$ cat src/rtl/mem_arbiter_if.sv
// rtl/mem_arbiter_if.sv - pipeline-side and memory-bus-side signals of the memory arbiter
interface mem_arbiter_if #(
    parameter int AW = 32,
    parameter int DW = 32
);
    // Instruction fetch port (read-only)
    logic              iIF_req;
    logic [AW-1:0]     iIF_addr;
    logic              iFlush_IF;
    logic [DW-1:0]     oIF_rdata;
    logic              oIF_valid;
    logic              oStall_IF;

    // Data memory stage port (read/write)
    logic              iME_req;
    logic              iME_we;
    logic [DW/8-1:0]   iME_be;
    logic [AW-1:0]     iME_addr;
    logic [DW-1:0]     iME_wdata;
    logic [DW-1:0]     oME_rdata;
    logic              oME_valid;
    logic              oStall_ME;

    // External memory bus
    logic              oBus_req;
    logic              oBus_we;
    logic [DW/8-1:0]   oBus_be;
    logic [AW-1:0]     oBus_addr;
    logic [DW-1:0]     oBus_wdata;
    logic              iBus_gnt;
    logic              iBus_rvalid;
    logic [DW-1:0]     iBus_rdata;

    // Arbiter view
    modport master (
        input  iIF_req, iIF_addr, iFlush_IF,
        output oIF_rdata, oIF_valid, oStall_IF,
        input  iME_req, iME_we, iME_be, iME_addr, iME_wdata,
        output oME_rdata, oME_valid, oStall_ME,
        output oBus_req, oBus_we, oBus_be, oBus_addr, oBus_wdata,
        input  iBus_gnt, iBus_rvalid, iBus_rdata
    );

    // Environment view (pipeline stages and memory)
    modport slave (
        output iIF_req, iIF_addr, iFlush_IF,
        input  oIF_rdata, oIF_valid, oStall_IF,
        output iME_req, iME_we, iME_be, iME_addr, iME_wdata,
        input  oME_rdata, oME_valid, oStall_ME,
        input  oBus_req, oBus_we, oBus_be, oBus_addr, oBus_wdata,
        output iBus_gnt, iBus_rvalid, iBus_rdata
    );
endinterface

$ cat src/rtl/mem_arbiter.sv
// rtl/mem_arbiter.sv - single-bus arbiter between instruction fetch and data memory stage
module mem_arbiter #(
    parameter int AW         = 32,
    parameter int DW         = 32,
    parameter int STARVE_MAX = 4
) (
    input  logic          iClk,
    input  logic          nRst,
    mem_arbiter_if.master bus
);
    localparam int BW = DW / 8;
    localparam int CW = $clog2(STARVE_MAX + 1);

    typedef enum logic [2:0] {
        IDLE    = 3'd0,
        REQ_IF  = 3'd1,
        WAIT_IF = 3'd2,
        REQ_ME  = 3'd3,
        WAIT_ME = 3'd4
    } state_t;

    state_t          state;
    state_t          stateNext;
    logic [CW-1:0]   starveCnt;
    logic            flushed;
    logic [AW-1:0]   addrQ;
    logic            weQ;
    logic [BW-1:0]   beQ;
    logic [DW-1:0]   wdataQ;

    logic            ifReady;
    logic            starved;
    logic            pickMe;
    logic            pickIf;
    logic            busReq;
    logic            ifValid;
    logic            meValid;

    // A flushed IF request is not a real fetch, so it never competes in IDLE.
    assign ifReady = bus.iIF_req & ~bus.iFlush_IF;
    assign starved = (starveCnt == CW'(STARVE_MAX));
    assign pickMe  = (state == IDLE) & bus.iME_req & ~(ifReady & starved);
    assign pickIf  = (state == IDLE) & ifReady & ~pickMe;

    // State register
    always_ff @(posedge iClk or negedge nRst) begin
        if (!nRst) begin
            state <= IDLE;
        end else begin
            state <= stateNext;
        end
    end

    // Next state, bus request and completion pulses
    always_comb begin
        stateNext = state;
        busReq    = 1'b0;
        ifValid   = 1'b0;
        meValid   = 1'b0;
        case (state)
            IDLE: begin
                if (pickMe) begin
                    stateNext = REQ_ME;
                end else if (pickIf) begin
                    stateNext = REQ_IF;
                end
            end
            REQ_IF: begin
                busReq = 1'b1;
                if (bus.iBus_gnt) begin
                    stateNext = WAIT_IF;
                end
            end
            WAIT_IF: begin
                if (bus.iBus_rvalid) begin
                    stateNext = IDLE;
                    // A flush arriving together with the response still discards it.
                    ifValid   = ~(flushed | bus.iFlush_IF);
                end
            end
            REQ_ME: begin
                busReq = 1'b1;
                if (bus.iBus_gnt) begin
                    stateNext = WAIT_ME;
                end
            end
            WAIT_ME: begin
                if (bus.iBus_rvalid) begin
                    stateNext = IDLE;
                    meValid   = 1'b1;
                end
            end
            default: begin
                stateNext = IDLE;
            end
        endcase
    end

    // Starvation counter: counts ME wins over a waiting IF, cleared once IF is served or gone
    always_ff @(posedge iClk or negedge nRst) begin
        if (!nRst) begin
            starveCnt <= '0;
        end else if (pickIf) begin
            starveCnt <= '0;
        end else if (pickMe && bus.iIF_req) begin
            if (!starved) begin
                starveCnt <= starveCnt + CW'(1);
            end
        end else if ((state == IDLE) && !bus.iIF_req) begin
            starveCnt <= '0;
        end
    end

    // Flushed flag: remembers that the in-flight IF response must be dropped
    always_ff @(posedge iClk or negedge nRst) begin
        if (!nRst) begin
            flushed <= 1'b0;
        end else if (stateNext == IDLE) begin
            flushed <= 1'b0;
        end else if (((state == REQ_IF) || (state == WAIT_IF)) && bus.iFlush_IF) begin
            flushed <= 1'b1;
        end
    end

    // Request latch: captures the winner on the arbitration edge so the bus sees stable values
    always_ff @(posedge iClk or negedge nRst) begin
        if (!nRst) begin
            addrQ  <= '0;
            weQ    <= 1'b0;
            beQ    <= '0;
            wdataQ <= '0;
        end else if (pickMe) begin
            addrQ  <= bus.iME_addr;
            weQ    <= bus.iME_we;
            beQ    <= bus.iME_be;
            wdataQ <= bus.iME_wdata;
        end else if (pickIf) begin
            addrQ  <= bus.iIF_addr;
            weQ    <= 1'b0;
            beQ    <= '1;
            wdataQ <= '0;
        end
    end

    assign bus.oBus_req   = busReq;
    assign bus.oBus_we    = weQ;
    assign bus.oBus_be    = beQ;
    assign bus.oBus_addr  = addrQ;
    assign bus.oBus_wdata = wdataQ;

    assign bus.oIF_valid  = ifValid;
    assign bus.oIF_rdata  = bus.iBus_rdata;
    assign bus.oME_valid  = meValid;
    assign bus.oME_rdata  = bus.iBus_rdata;

    assign bus.oStall_IF  = bus.iIF_req & ~ifValid;
    assign bus.oStall_ME  = bus.iME_req & ~meValid;
endmodule

$ cat src/flat_wrapper.sv
// flat-port wrapper written by rule: the top's interface ports become plain ports
module mem_arbiter_flat 
#(
    parameter int AW         = 32,
    parameter int DW         = 32,
    parameter int STARVE_MAX = 4
)
  (iClk, nRst, bus_iIF_req, bus_iIF_addr, bus_iFlush_IF, bus_oIF_rdata, bus_oIF_valid, bus_oStall_IF, bus_iME_req, bus_iME_we, bus_iME_be, bus_iME_addr, bus_iME_wdata, bus_oME_rdata, bus_oME_valid, bus_oStall_ME, bus_oBus_req, bus_oBus_we, bus_oBus_be, bus_oBus_addr, bus_oBus_wdata, bus_iBus_gnt, bus_iBus_rvalid, bus_iBus_rdata);
  mem_arbiter_if #(.AW(AW), .DW(DW)) bus_i ();
  input  logic iClk;
  input  logic nRst;
  input wire logic [$bits(bus_i.iIF_req)-1:0] bus_iIF_req;
  input wire logic [$bits(bus_i.iIF_addr)-1:0] bus_iIF_addr;
  input wire logic [$bits(bus_i.iFlush_IF)-1:0] bus_iFlush_IF;
  output wire logic [$bits(bus_i.oIF_rdata)-1:0] bus_oIF_rdata;
  output wire logic [$bits(bus_i.oIF_valid)-1:0] bus_oIF_valid;
  output wire logic [$bits(bus_i.oStall_IF)-1:0] bus_oStall_IF;
  input wire logic [$bits(bus_i.iME_req)-1:0] bus_iME_req;
  input wire logic [$bits(bus_i.iME_we)-1:0] bus_iME_we;
  input wire logic [$bits(bus_i.iME_be)-1:0] bus_iME_be;
  input wire logic [$bits(bus_i.iME_addr)-1:0] bus_iME_addr;
  input wire logic [$bits(bus_i.iME_wdata)-1:0] bus_iME_wdata;
  output wire logic [$bits(bus_i.oME_rdata)-1:0] bus_oME_rdata;
  output wire logic [$bits(bus_i.oME_valid)-1:0] bus_oME_valid;
  output wire logic [$bits(bus_i.oStall_ME)-1:0] bus_oStall_ME;
  output wire logic [$bits(bus_i.oBus_req)-1:0] bus_oBus_req;
  output wire logic [$bits(bus_i.oBus_we)-1:0] bus_oBus_we;
  output wire logic [$bits(bus_i.oBus_be)-1:0] bus_oBus_be;
  output wire logic [$bits(bus_i.oBus_addr)-1:0] bus_oBus_addr;
  output wire logic [$bits(bus_i.oBus_wdata)-1:0] bus_oBus_wdata;
  input wire logic [$bits(bus_i.iBus_gnt)-1:0] bus_iBus_gnt;
  input wire logic [$bits(bus_i.iBus_rvalid)-1:0] bus_iBus_rvalid;
  input wire logic [$bits(bus_i.iBus_rdata)-1:0] bus_iBus_rdata;
  assign bus_i.iIF_req = bus_iIF_req;
  assign bus_i.iIF_addr = bus_iIF_addr;
  assign bus_i.iFlush_IF = bus_iFlush_IF;
  assign bus_oIF_rdata = bus_i.oIF_rdata;
  assign bus_oIF_valid = bus_i.oIF_valid;
  assign bus_oStall_IF = bus_i.oStall_IF;
  assign bus_i.iME_req = bus_iME_req;
  assign bus_i.iME_we = bus_iME_we;
  assign bus_i.iME_be = bus_iME_be;
  assign bus_i.iME_addr = bus_iME_addr;
  assign bus_i.iME_wdata = bus_iME_wdata;
  assign bus_oME_rdata = bus_i.oME_rdata;
  assign bus_oME_valid = bus_i.oME_valid;
  assign bus_oStall_ME = bus_i.oStall_ME;
  assign bus_oBus_req = bus_i.oBus_req;
  assign bus_oBus_we = bus_i.oBus_we;
  assign bus_oBus_be = bus_i.oBus_be;
  assign bus_oBus_addr = bus_i.oBus_addr;
  assign bus_oBus_wdata = bus_i.oBus_wdata;
  assign bus_i.iBus_gnt = bus_iBus_gnt;
  assign bus_i.iBus_rvalid = bus_iBus_rvalid;
  assign bus_i.iBus_rdata = bus_iBus_rdata;
  mem_arbiter #(.AW(AW), .DW(DW), .STARVE_MAX(STARVE_MAX)) u_core (.iClk(iClk), .nRst(nRst), .bus(bus_i));
endmodule
$ cat config.mk
export PLATFORM = asap7
export DESIGN_NAME = mem_arbiter_flat
export DESIGN_NICKNAME = d
export VERILOG_FILES = /design/src/rtl/mem_arbiter_if.sv /design/src/rtl/mem_arbiter.sv /design/src/flat_wrapper.sv
export SDC_FILE = /design/constraint.sdc
export NUM_CORES = 1
export LEC_CHECK = 0
export ABC_CLOCK_PERIOD_IN_PS = 347
export BUFFER_PORTS_ARGS = -buffer_cell BUFx4_ASAP7_75t_R
export CORE_UTILIZATION = 41
export CORNER = WC
export DETAILED_ROUTE_END_ITERATION = 6
export PLACE_DENSITY = 0.77
export SETUP_SLACK_MARGIN = 30.0
export SLEW_MARGIN = 5
export SYNTH_ARGS = -nofsm -noshare
export SYNTH_HDL_FRONTEND = slang
export SYNTH_SLANG_ARGS = --single-unit
$ cat constraint.sdc
# times in ps, capacitances in fF
create_clock -name iClk -period 347 [get_ports iClk]
set_input_delay 34.7 -clock iClk [delete_from_list [all_inputs] [get_ports iClk]]
set_output_delay 34.7 -clock iClk [all_outputs]
set_load 1 [all_outputs]
# Word-level counts from Yosys, hierarchy flattened

Cells that the tools add are included.

Register bits after elaboration: 76
Bits in latches: 0
RAM bits: 0
Bits in read-only memories: 0
Input port bits: 140
Output and inout port bits: 138
Memories kept: 0

Add/subtract/negate cells: 1
Multiply operators: 0
Div/mod/pow operators: 0
$lt $le $gt $ge: 0
Equality and inequality tests: 6
Shift operators: 0
Multiplexer cells: 25
Bitwise operators: 15
Reduce and logical (&&, ||, !) cells: 13

Operators by type and width:

| cell                | number |
|---|---|
| $mux 32             | 4 |
| $mux 3              | 9 |
| $pmux 3 s4          | 1 |
| $mux 1              | 9 |
| $and 1x1->1         | 8 |
| $mux 4              | 2 |
| $eq 3x2->1 const B  | 2 |
| $eq 3x3->1 const B  | 2 |
| $logic_not 3->1     | 2 |
| $not 1->1           | 6 |
| $reduce_bool 2->1   | 2 |
| $reduce_or 2->1     | 2 |
| $add 3x1->3 const B | 1 |
| $eq 3x1->1 const B  | 1 |
| $logic_and 1x1->1   | 3 |
| $ne 3x3->1 const B  | 1 |
| $reduce_bool 3->1   | 1 |
| $reduce_and 2->1    | 1 |
| $logic_not 1->1     | 1 |
| $logic_or 1x1->1    | 1 |
| $or 1x1->1          | 1 |

# Depth between registers and ports, before layout

Gate-level depths: netlist of the first run.

Depth in word-level cells: 12
Depth in mapped cells: 6
Depth with buffers taken out: 4

# Worst setup path before layout of the first run

OpenSTA, ideal clock, no wires.

Kind: register to register
From: reg u_core.state[2]
To: reg u_core.starveCnt[1]
Arrival: 351.1 ps
Path slack: -38.7 ps
Stages on the path, launching flop included: 6
Cell sequence: DFFASRHQNx1 > AND3x2 > BUFx3 > BUFx2 > AND4x1 > AO211x2

Word-level cells in the longest chain between the ends: 7
Elaborated cells on any way between the ends: 13

RTL lines:

| item                                                             | RTL line                                                 | text |
|---|---|---|
| from (decl)                                                      | mem_arbiter.sv:22                                        | `state_t state;` |
| from (signal assigned)                                           | mem_arbiter.sv:50                                        | `state <= stateNext;` |
| $logic_not 3->1 (*)                                              | mem_arbiter.sv:42, mem_arbiter.sv:43, mem_arbiter.sv:109 |  |
| $and 1x1->1 (2 in a row)                                         | mem_arbiter.sv:42                                        | `assign pickMe = (state == IDLE) & bus.iME_req & ~(ifReady & starved);` |
| $not 1->1                                                        | mem_arbiter.sv:43                                        | `assign pickIf = (state == IDLE) & ifReady & ~pickMe;` |
| $and 1x1->1                                                      | mem_arbiter.sv:43                                        |  |
| $ne 3x3->1 (no line) / $reduce_bool 3->1 (equally long branches) | -                                                        |  |
| $reduce_and 2->1 (no line)                                       | -                                                        |  |
| to (signal assigned)                                             | mem_arbiter.sv:107                                       | `starveCnt <= starveCnt + CW'(1);` |
| to (decl)                                                        | mem_arbiter.sv:24                                        | `logic [CW-1:0] starveCnt;` |

Mark *: on every way between the ends. The rest lies on a longest branch, timed or not.
A chain may end at the register's enable or synchronous reset.

# Worst setup path after layout of the first run

From: reg u_core.state[1]
To: reg u_core.wdataQ[30] (netlist: u_core.bus.oBus_wdata[30])

Word-level cells in the longest chain between the ends: 6
Elaborated cells on any way between the ends: 8

RTL lines:

| item                        | RTL line                             | text |
|---|---|---|
| $logic_not 3->1 (*)         | mem_arbiter.sv:42, mem_arbiter.sv:43 |  |
| $and 1x1->1 (2 in a row)    | mem_arbiter.sv:42                    |  |
| $not 1->1                   | mem_arbiter.sv:43                    |  |
| $and 1x1->1                 | mem_arbiter.sv:43                    |  |
| $reduce_bool 2->1 (no line) | -                                    |  |
| to (signal assigned)        | mem_arbiter.sv:136                   | `wdataQ <= bus.iME_wdata;` |
| to (decl)                   | mem_arbiter.sv:29                    | `logic [DW-1:0] wdataQ;` |

Marked as above.

==> metrics, run 1 <==
CP Class=register to register; Inserted Diodes=0; Critical Path AT=485 ps; CP max stage delay=98 ps; # DRC=0; Worst Min Path Start=bus_iME_wdata[19]; async set-reset flop share out of synthesis=1.00; H-tree depth=3; commonest non-fill, non-tap cell in the layout=BUFx4; Worst R2R End=u_core.bus.oBus_wdata[30]; Final period util=1.21; Mapped Avg Cell Area=0.131 sq um; final clock skew=5.18 ps; initial drt markers=178; CTS root buf=BUFx4; placed insts=769; post-synthesis sequential area ratio=0.441; clk sink count=76; post-synthesis cell count=498; Hold Path End=u_core.bus.oBus_wdata[19]; GR M4 Demand/Resource=0.0352; routed len/inst=2.04 um; #FFs+latches synth=76; share of layout cells above drive strength 1=0.422; Final ANT Viol Nets=0; cell-by-cell listing of the critical path=BUFx2, BUFx3, BUFx3, AND3x4, BUFx6f, NAND2x2, BUFx6f, AO22x1; reg2reg setup slack=-74 ps; setup TNS=-4936 ps; first-pass GRT wire length=2.67 mm; fin. max-slew vios=0; crit path time final=421 ps; Max rail drop VDD=3.28 mV; # fillers=757; CTS tree=done; non-filler cells, final=862; # rows=46; Die Y-Extent=14.6 um; GR Util M2=0.206; leakage power=981 nW; RSZ-0062 raised after global routing=yes; Worst Slack Setup Final=-74.1 ps; post-detail-place hpwl=1.19 mm; Area growth, synth to finish=44.2%; synth unique cells=29; cell taking the most area after synthesis=DFFASRHQNx1; CP top delay family=buffers and inverters; post-synth top area share=0.441; FF-to-FF path depth=8; floorplan die width=14.6 um; core box area=156 sq um; failing checks=setup timing; port bufs=181; Final GP Congestion=0.574; Worst-Skew Late Latency=91 ps; Post-Route WL=1.76 mm; CP Launch Type=register; Die Footprint=214 sq um; Clock Pin Slew Worst Setup and Hold Paths=36 ps; Max Fclk=2.37 GHz; vias in the first global route=5386; max_slew headroom=0.662; max-cap viol count=0; Fin. Hold Viols=0; area of the multi-input gates=22.4 sq um; Initial Util=0.418; I/O pin count=278; buffers and inverters on the worst path=5; maximum clock path buffer count=2; Tot Pwr=0.00122 W; Mapped Area=65.3 sq um; Worst Path Required=411 ps; FF+latch area=28.8 sq um; final setup violation count=80; Via density=6.46; pin count of the biggest net entering global routing=41; cell with the largest stage delay on the worst path=DFFASRHQNx1; status=finished, violations left; via count=5571; Ys Warns=1; DR pass1 iterations=4; crit-path max FO=9; Layout Nets=906; CTS Buf Count=9; worst slack, placed=-23.4 ps; Cell Pwr Density=13000 mW/mm^2; CP Capture Type=register; ys flop type=DFFASRHQNx1; Slew @ Worst Pin=108 ps; commonest non-fill, non-tap cells in the layout=BUFx4 (187), INVx1 (141), DFFASRHQNx1 (76), TIEHIx1 (76), BUFx2 (65); Hold/Removal Path Class=input port to register; r2r startpoint=u_core.state[1]; Synth area leaders=DFFASRHQNx1 (44%), BUFx2 (11%), AOI221x1 (10%), INVx1 (9.6%), AO22x1 (6.8%); busiest layer in global routing=M2; M3 Use GR=0.196; Overflow after GRT=0; Worst Hold Depth=3; Total GRT Usage=0.0989
## worst max-delay path by stage
stage	slack, ps	start	to	cells past startpoint
after floorplan	-32	u_core.starveCnt[0]	u_core.bus.oBus_be[0]	6
after global placement	-16	u_core.starveCnt[0]	u_core.bus.oBus_addr[25]	5
after detailed placement	-23	u_core.starveCnt[0]	u_core.bus.oBus_addr[25]	5
after CTS	-75	u_core.state[1]	bus_oStall_IF	6
after global routing	-89	u_core.state[1]	bus_oStall_IF	6
final	-74	u_core.state[1]	u_core.bus.oBus_wdata[30]	8
## registers in the layout, summed over array words and instances, names as in the netlist
name,count
u_core.bus.oBus_be,4
u_core.bus.oBus_addr,32
u_core.state,3
u_core.bus.oBus_we,1
u_core.starveCnt,3
u_core.bus.oBus_wdata,32
u_core.flushed,1
## synthesized netlist by cell type (all sizes together) (2+ instances only)
cell type	n
INV	144
BUF	101
DFFASRHQN	76
AND3	38
AND4	37
AO22	34
AOI221	32
OA21	6
AO21	5
NAND2	5
AND2	3
OA211	3
NOR2	2
OAI21	2
## worst register-to-register path, stage delays in order, from the launching register on
cell and delay, ps:
DFFASRHQNx1 98, BUFx2 38, BUFx3 25, BUFx3 26, AND3x4 48, BUFx6f 30, NAND2x2 43, BUFx6f 48
AO22x1 37
## report_power, final
group	leakage, nW	switching [W]	internal [W]
combinational	775	0.000296	0.000405
sequential	180	0.0000498	0.000344
clock	26.3	0.0000652	0.0000609
## metal layers
metal,wire length (um),vias up
M4,212,188
M2,571,2879
M6,9,0
M1,-,2021
M7,0,-
M3,834,455
M5,128,28
## cell families after synthesis
group | after synthesis | synth area share
and+or+nand+nor | 88 | 0.130
DFF | 76 | 0.441
AOI/OAI and AO/OA | 87 | 0.206
buffers and inverters | 245 | 0.219
xor gates and xnor gates | 1 | 0.00246
other | 1 | 0.000670
## layout make-up
| cell class | instances | area share |
|---|---|---|
| tap | 92 | 0.0285 |
| sequential | 76 | 0.306 |
| clock buffer | 14 | 0.0161 |
| clock inverter | 1 | 0.000774 |
| inverter | 144 | 0.0673 |
| multi-input combinational | 176 | 0.238 |
| tie | 76 | 0.0353 |
| timing repair buffer | 283 | 0.308 |
## through the flow
stage                      util  instance area (sq um)  hold WS [ps]
after floorplan               -                   69.1          6.45
after global placement    0.540                   84.4          69.4
after detailed placement  0.540                   84.4          69.4
after CTS                 0.594                   92.8          4.39
after global routing      0.603                   94.2        0.0289
final                     0.603                   94.2          6.61
## timing repair
action	4_1_cts	5_1_grt
gates cloned	6	3
pin swaps	6	2
endpoints found under the hold margin	78	5
setup buffers	17	5
hold buffers	42	5
setup endpoints to repair	79	80
Power figures use the tool's default switching activity.
==> run 2, diff against run 1 <==
==> constraint.sdc (replaced) <==
# times in ps, capacitances in fF
create_clock -name iClk -period 347 [get_ports iClk]
set_input_delay 52.05 -clock iClk [delete_from_list [all_inputs] [get_ports iClk]]
set_output_delay 52.05 -clock iClk [all_outputs]
set_load 1 [all_outputs]
==> run 2 against run 1 <==
  * The run still ends with setup timing unresolved
  * Wire length fell by 1.1%
  * Setup slack got worse by 5.7 ps
  * Critical path depth fell by 3
  * Clock skew rose by 1.1 ps
  * Clock power rose by 8%
  * Combinational power rose by 4.7%
  * Sequential share of layout area fell by 0.70 points
  * Global-route usage barely moved
  * Register-to-register slack improved by 46 ps
  * First-iteration DRC count fell by 5.1%
  * Count of clock-buffer cells in the layout fell by 2
  * Critical path type is now register to output pin
  * Largest power group unchanged
==> metrics, run 2 (same netlist as run 1, synthesis figures left out) <==
dpl cell area=84.5 sq um (+0.12%); # rows=46 (unchanged); share of layout cells above drive strength 1=0.453 (+0.0313); CP Capture Type=output pin; clk sink count=76 (unchanged); Worst-Skew Late Latency=93 ps (+3 ps); CTS tree=done; Die Footprint=214 sq um (unchanged); Max Fclk=2.34 GHz (-1.3%); RSZ-0062 raised after global routing=yes; CTS Buf Count=9 (unchanged); Cell Pwr Density=13100 mW/mm^2 (+0.76%); # fillers=765 (+1.1%); leakage power=1030 nW (+4.8%); maximum clock path buffer count=2 (unchanged); cell internal pwr=0.000831 W (+2.7%); first-pass GRT wire length=2.68 mm (+0.11%); Post-Route WL=1.74 mm (-1.1%); Inserted Diodes=0 (unchanged); core box area=156 sq um (unchanged); Final period util=1.23 (+0.0164); combinational power share=0.583 (+0.009); CTS root buf=BUFx4; fin. max-slew vios=0 (unchanged); Final ANT Viol Nets=0 (unchanged); routed len/inst=1.96 um (-3.8%); status=finished, violations left; failing checks=setup timing; non-filler cells, final=886 (+2.8%); reg2reg setup slack=-28 ps (+46 ps); commonest non-fill, non-tap cells in the layout=BUFx4 (174), INVx1 (142), BUFx2 (91); cell with the largest stage delay on the worst path=DFFASRHQNx1; Die Y-Extent=14.6 um (unchanged); post-detail-place hpwl=1.20 mm (+1.0%); design area=96.4 sq um (+2.4%); Area growth, synth to finish=47.6%; Hold/Removal Path Class=input port to async pin; Final GP Congestion=0.577 (+0.47%); CP Launch Type=register; Total GRT Usage=0.0989 (about the same); crit path time final=427 ps (+5.71 ps); H-tree depth=3 (unchanged); # DRC=0 (unchanged); Overflow after GRT=0 (unchanged); CP Class=register to output pin; pin count of the biggest net entering global routing=39 (-4.9%); FF-to-FF path depth=6 (-2); Initial Util=0.418 (unchanged); max_slew headroom=0.580 (-0.0820); DR pass1 iterations=4 (unchanged); Sequential Power Share=0.309 (-0.014); vias in the first global route=5435 (+0.91%); final clock skew=6.26 ps (+1.09 ps); port bufs=181 (unchanged); crit-path max FO=3 (-6); via count=5630 (+1.1%); commonest non-fill, non-tap cell in the layout=BUFx4; Via density=6.35 (-1.7%); P_sw=0.000428 W (+4.1%); Clock Pin Slew Worst Setup and Hold Paths=35 ps (about the same); Max rail drop VDD=4.28 mV (+30%); clock network power share=0.108 (+0.005); placed insts=772 (+0.39%); initial drt markers=169 (-5.1%); Critical Path AT=375 ps (-110 ps); CP max stage delay=102 ps (+4 ps); Fin. Hold Viols=0 (unchanged); final core utilization=0.617 (+0.0142); Layout Nets=929 (+2.5%); max-cap viol count=0 (unchanged); I/O pin count=278 (unchanged); Slew @ Worst Pin=134 ps (+26.2 ps); final setup violation count=79 (-1.3%); Worst Path Required=295 ps (-116 ps); Worst Slack Setup Final=-79.8 ps (-5.71 ps); Sw Ratio=0.340 (+0.00307); cell-by-cell listing of the critical path=BUFx2, AND2x2, AND3x1, NOR2x1, BUFx4; floorplan die width=14.6 um (unchanged); Tot Pwr=0.00126 W (+3.1%)
[run 2: cell count changes in the layout (fill, tap and decap cells not counted), sizes merged]
cell   before  now
INV       145  148
NAND3       1    2
BUF       297  317
[run 2: path summary, 6_finish.rpt]
kind,start,endpoint
worst max-delay path,u_core.state[1],bus_oStall_ME
worst min-delay path,nRst,u_core.bus.oBus_addr[0]
worst max register to register,u_core.state[1],u_core.bus.oBus_wdata[18]
worst min register to register,u_core.bus.oBus_addr[8],u_core.bus.oBus_addr[8]
max in group asynchronous,nRst,u_core.bus.oBus_wdata[24]
min in group iClk,bus_iBus_gnt,u_core.state[2]
[run 2: cell type report]
| type | instances | area, sq um | area share |
|---|---|---|---|
| tie | 76 | 3.32 | 0.0345 |
| timing repair buffer | 305 | 30.5 | 0.316 |
| multi-input combinational | 177 | 23.0 | 0.238 |
| sequential | 76 | 28.8 | 0.299 |
| clock buffer | 12 | 1.40 | 0.0145 |
| inverter | 144 | 6.36 | 0.0660 |
| clock inverter | 4 | 0.365 | 0.00378 |
| tap | 92 | 2.68 | 0.0278 |
[run 2: power by group through the flow]
stage / logic [W] / registers, W / clock network, W
2_1_floorplan: 0.000377 / 0.000396 / 0
3_3_place_gp: 0.000574 / 0.000399 / 0
3_5_place_dp: 0.000581 / 0.000400 / 0
4_1_cts: 0.000670 / 0.000395 / 0.000139
5_1_grt: 0.000770 / 0.000394 / 0.000145
6_report: 0.000735 / 0.000389 / 0.000136
[run 2: metal layers]
layer  vias to the layer above  wire (um)  part of all wire  global-route usage
M1                        2069          -                 -                   -
M2                        2899        567              0.33               0.207
M3                         430        827              0.48               0.194
M4                         203        195              0.11              0.0315
M5                          29        137             0.079              0.0512
M6                           0          9            0.0052             0.00515
M7                           -          0                 0                   0
[run 2: what timing repair did]
action / CTS / global route
gates resized for setup: 69 / 16
setup buffers: 12 / 35
hold endpoints to repair: 69 / 0
setup endpoints to repair: 79 / 116
hold buffers: 40 / 0
gates cloned: 11 / 0
pin swaps: 23 / 5
[run 2: stage by stage]
step	setup WS [ps]	setup TNS (ps)	hold slack (ps)
after detailed placement	-39.1	-2110	83.3
after floorplan	-32.2	-997	23.8
after global placement	-28.0	-1612	85.1
after CTS	-86.0	-1560	12.8
final	-79.8	-1528	16.4
after global routing	-102	-2731	8.46
[run 2: critical path: cells and delay by family (launching register included)]
kind          cells  cell delay, ps
buf+inv           2              84
simple gates      3              96
flops             1             102
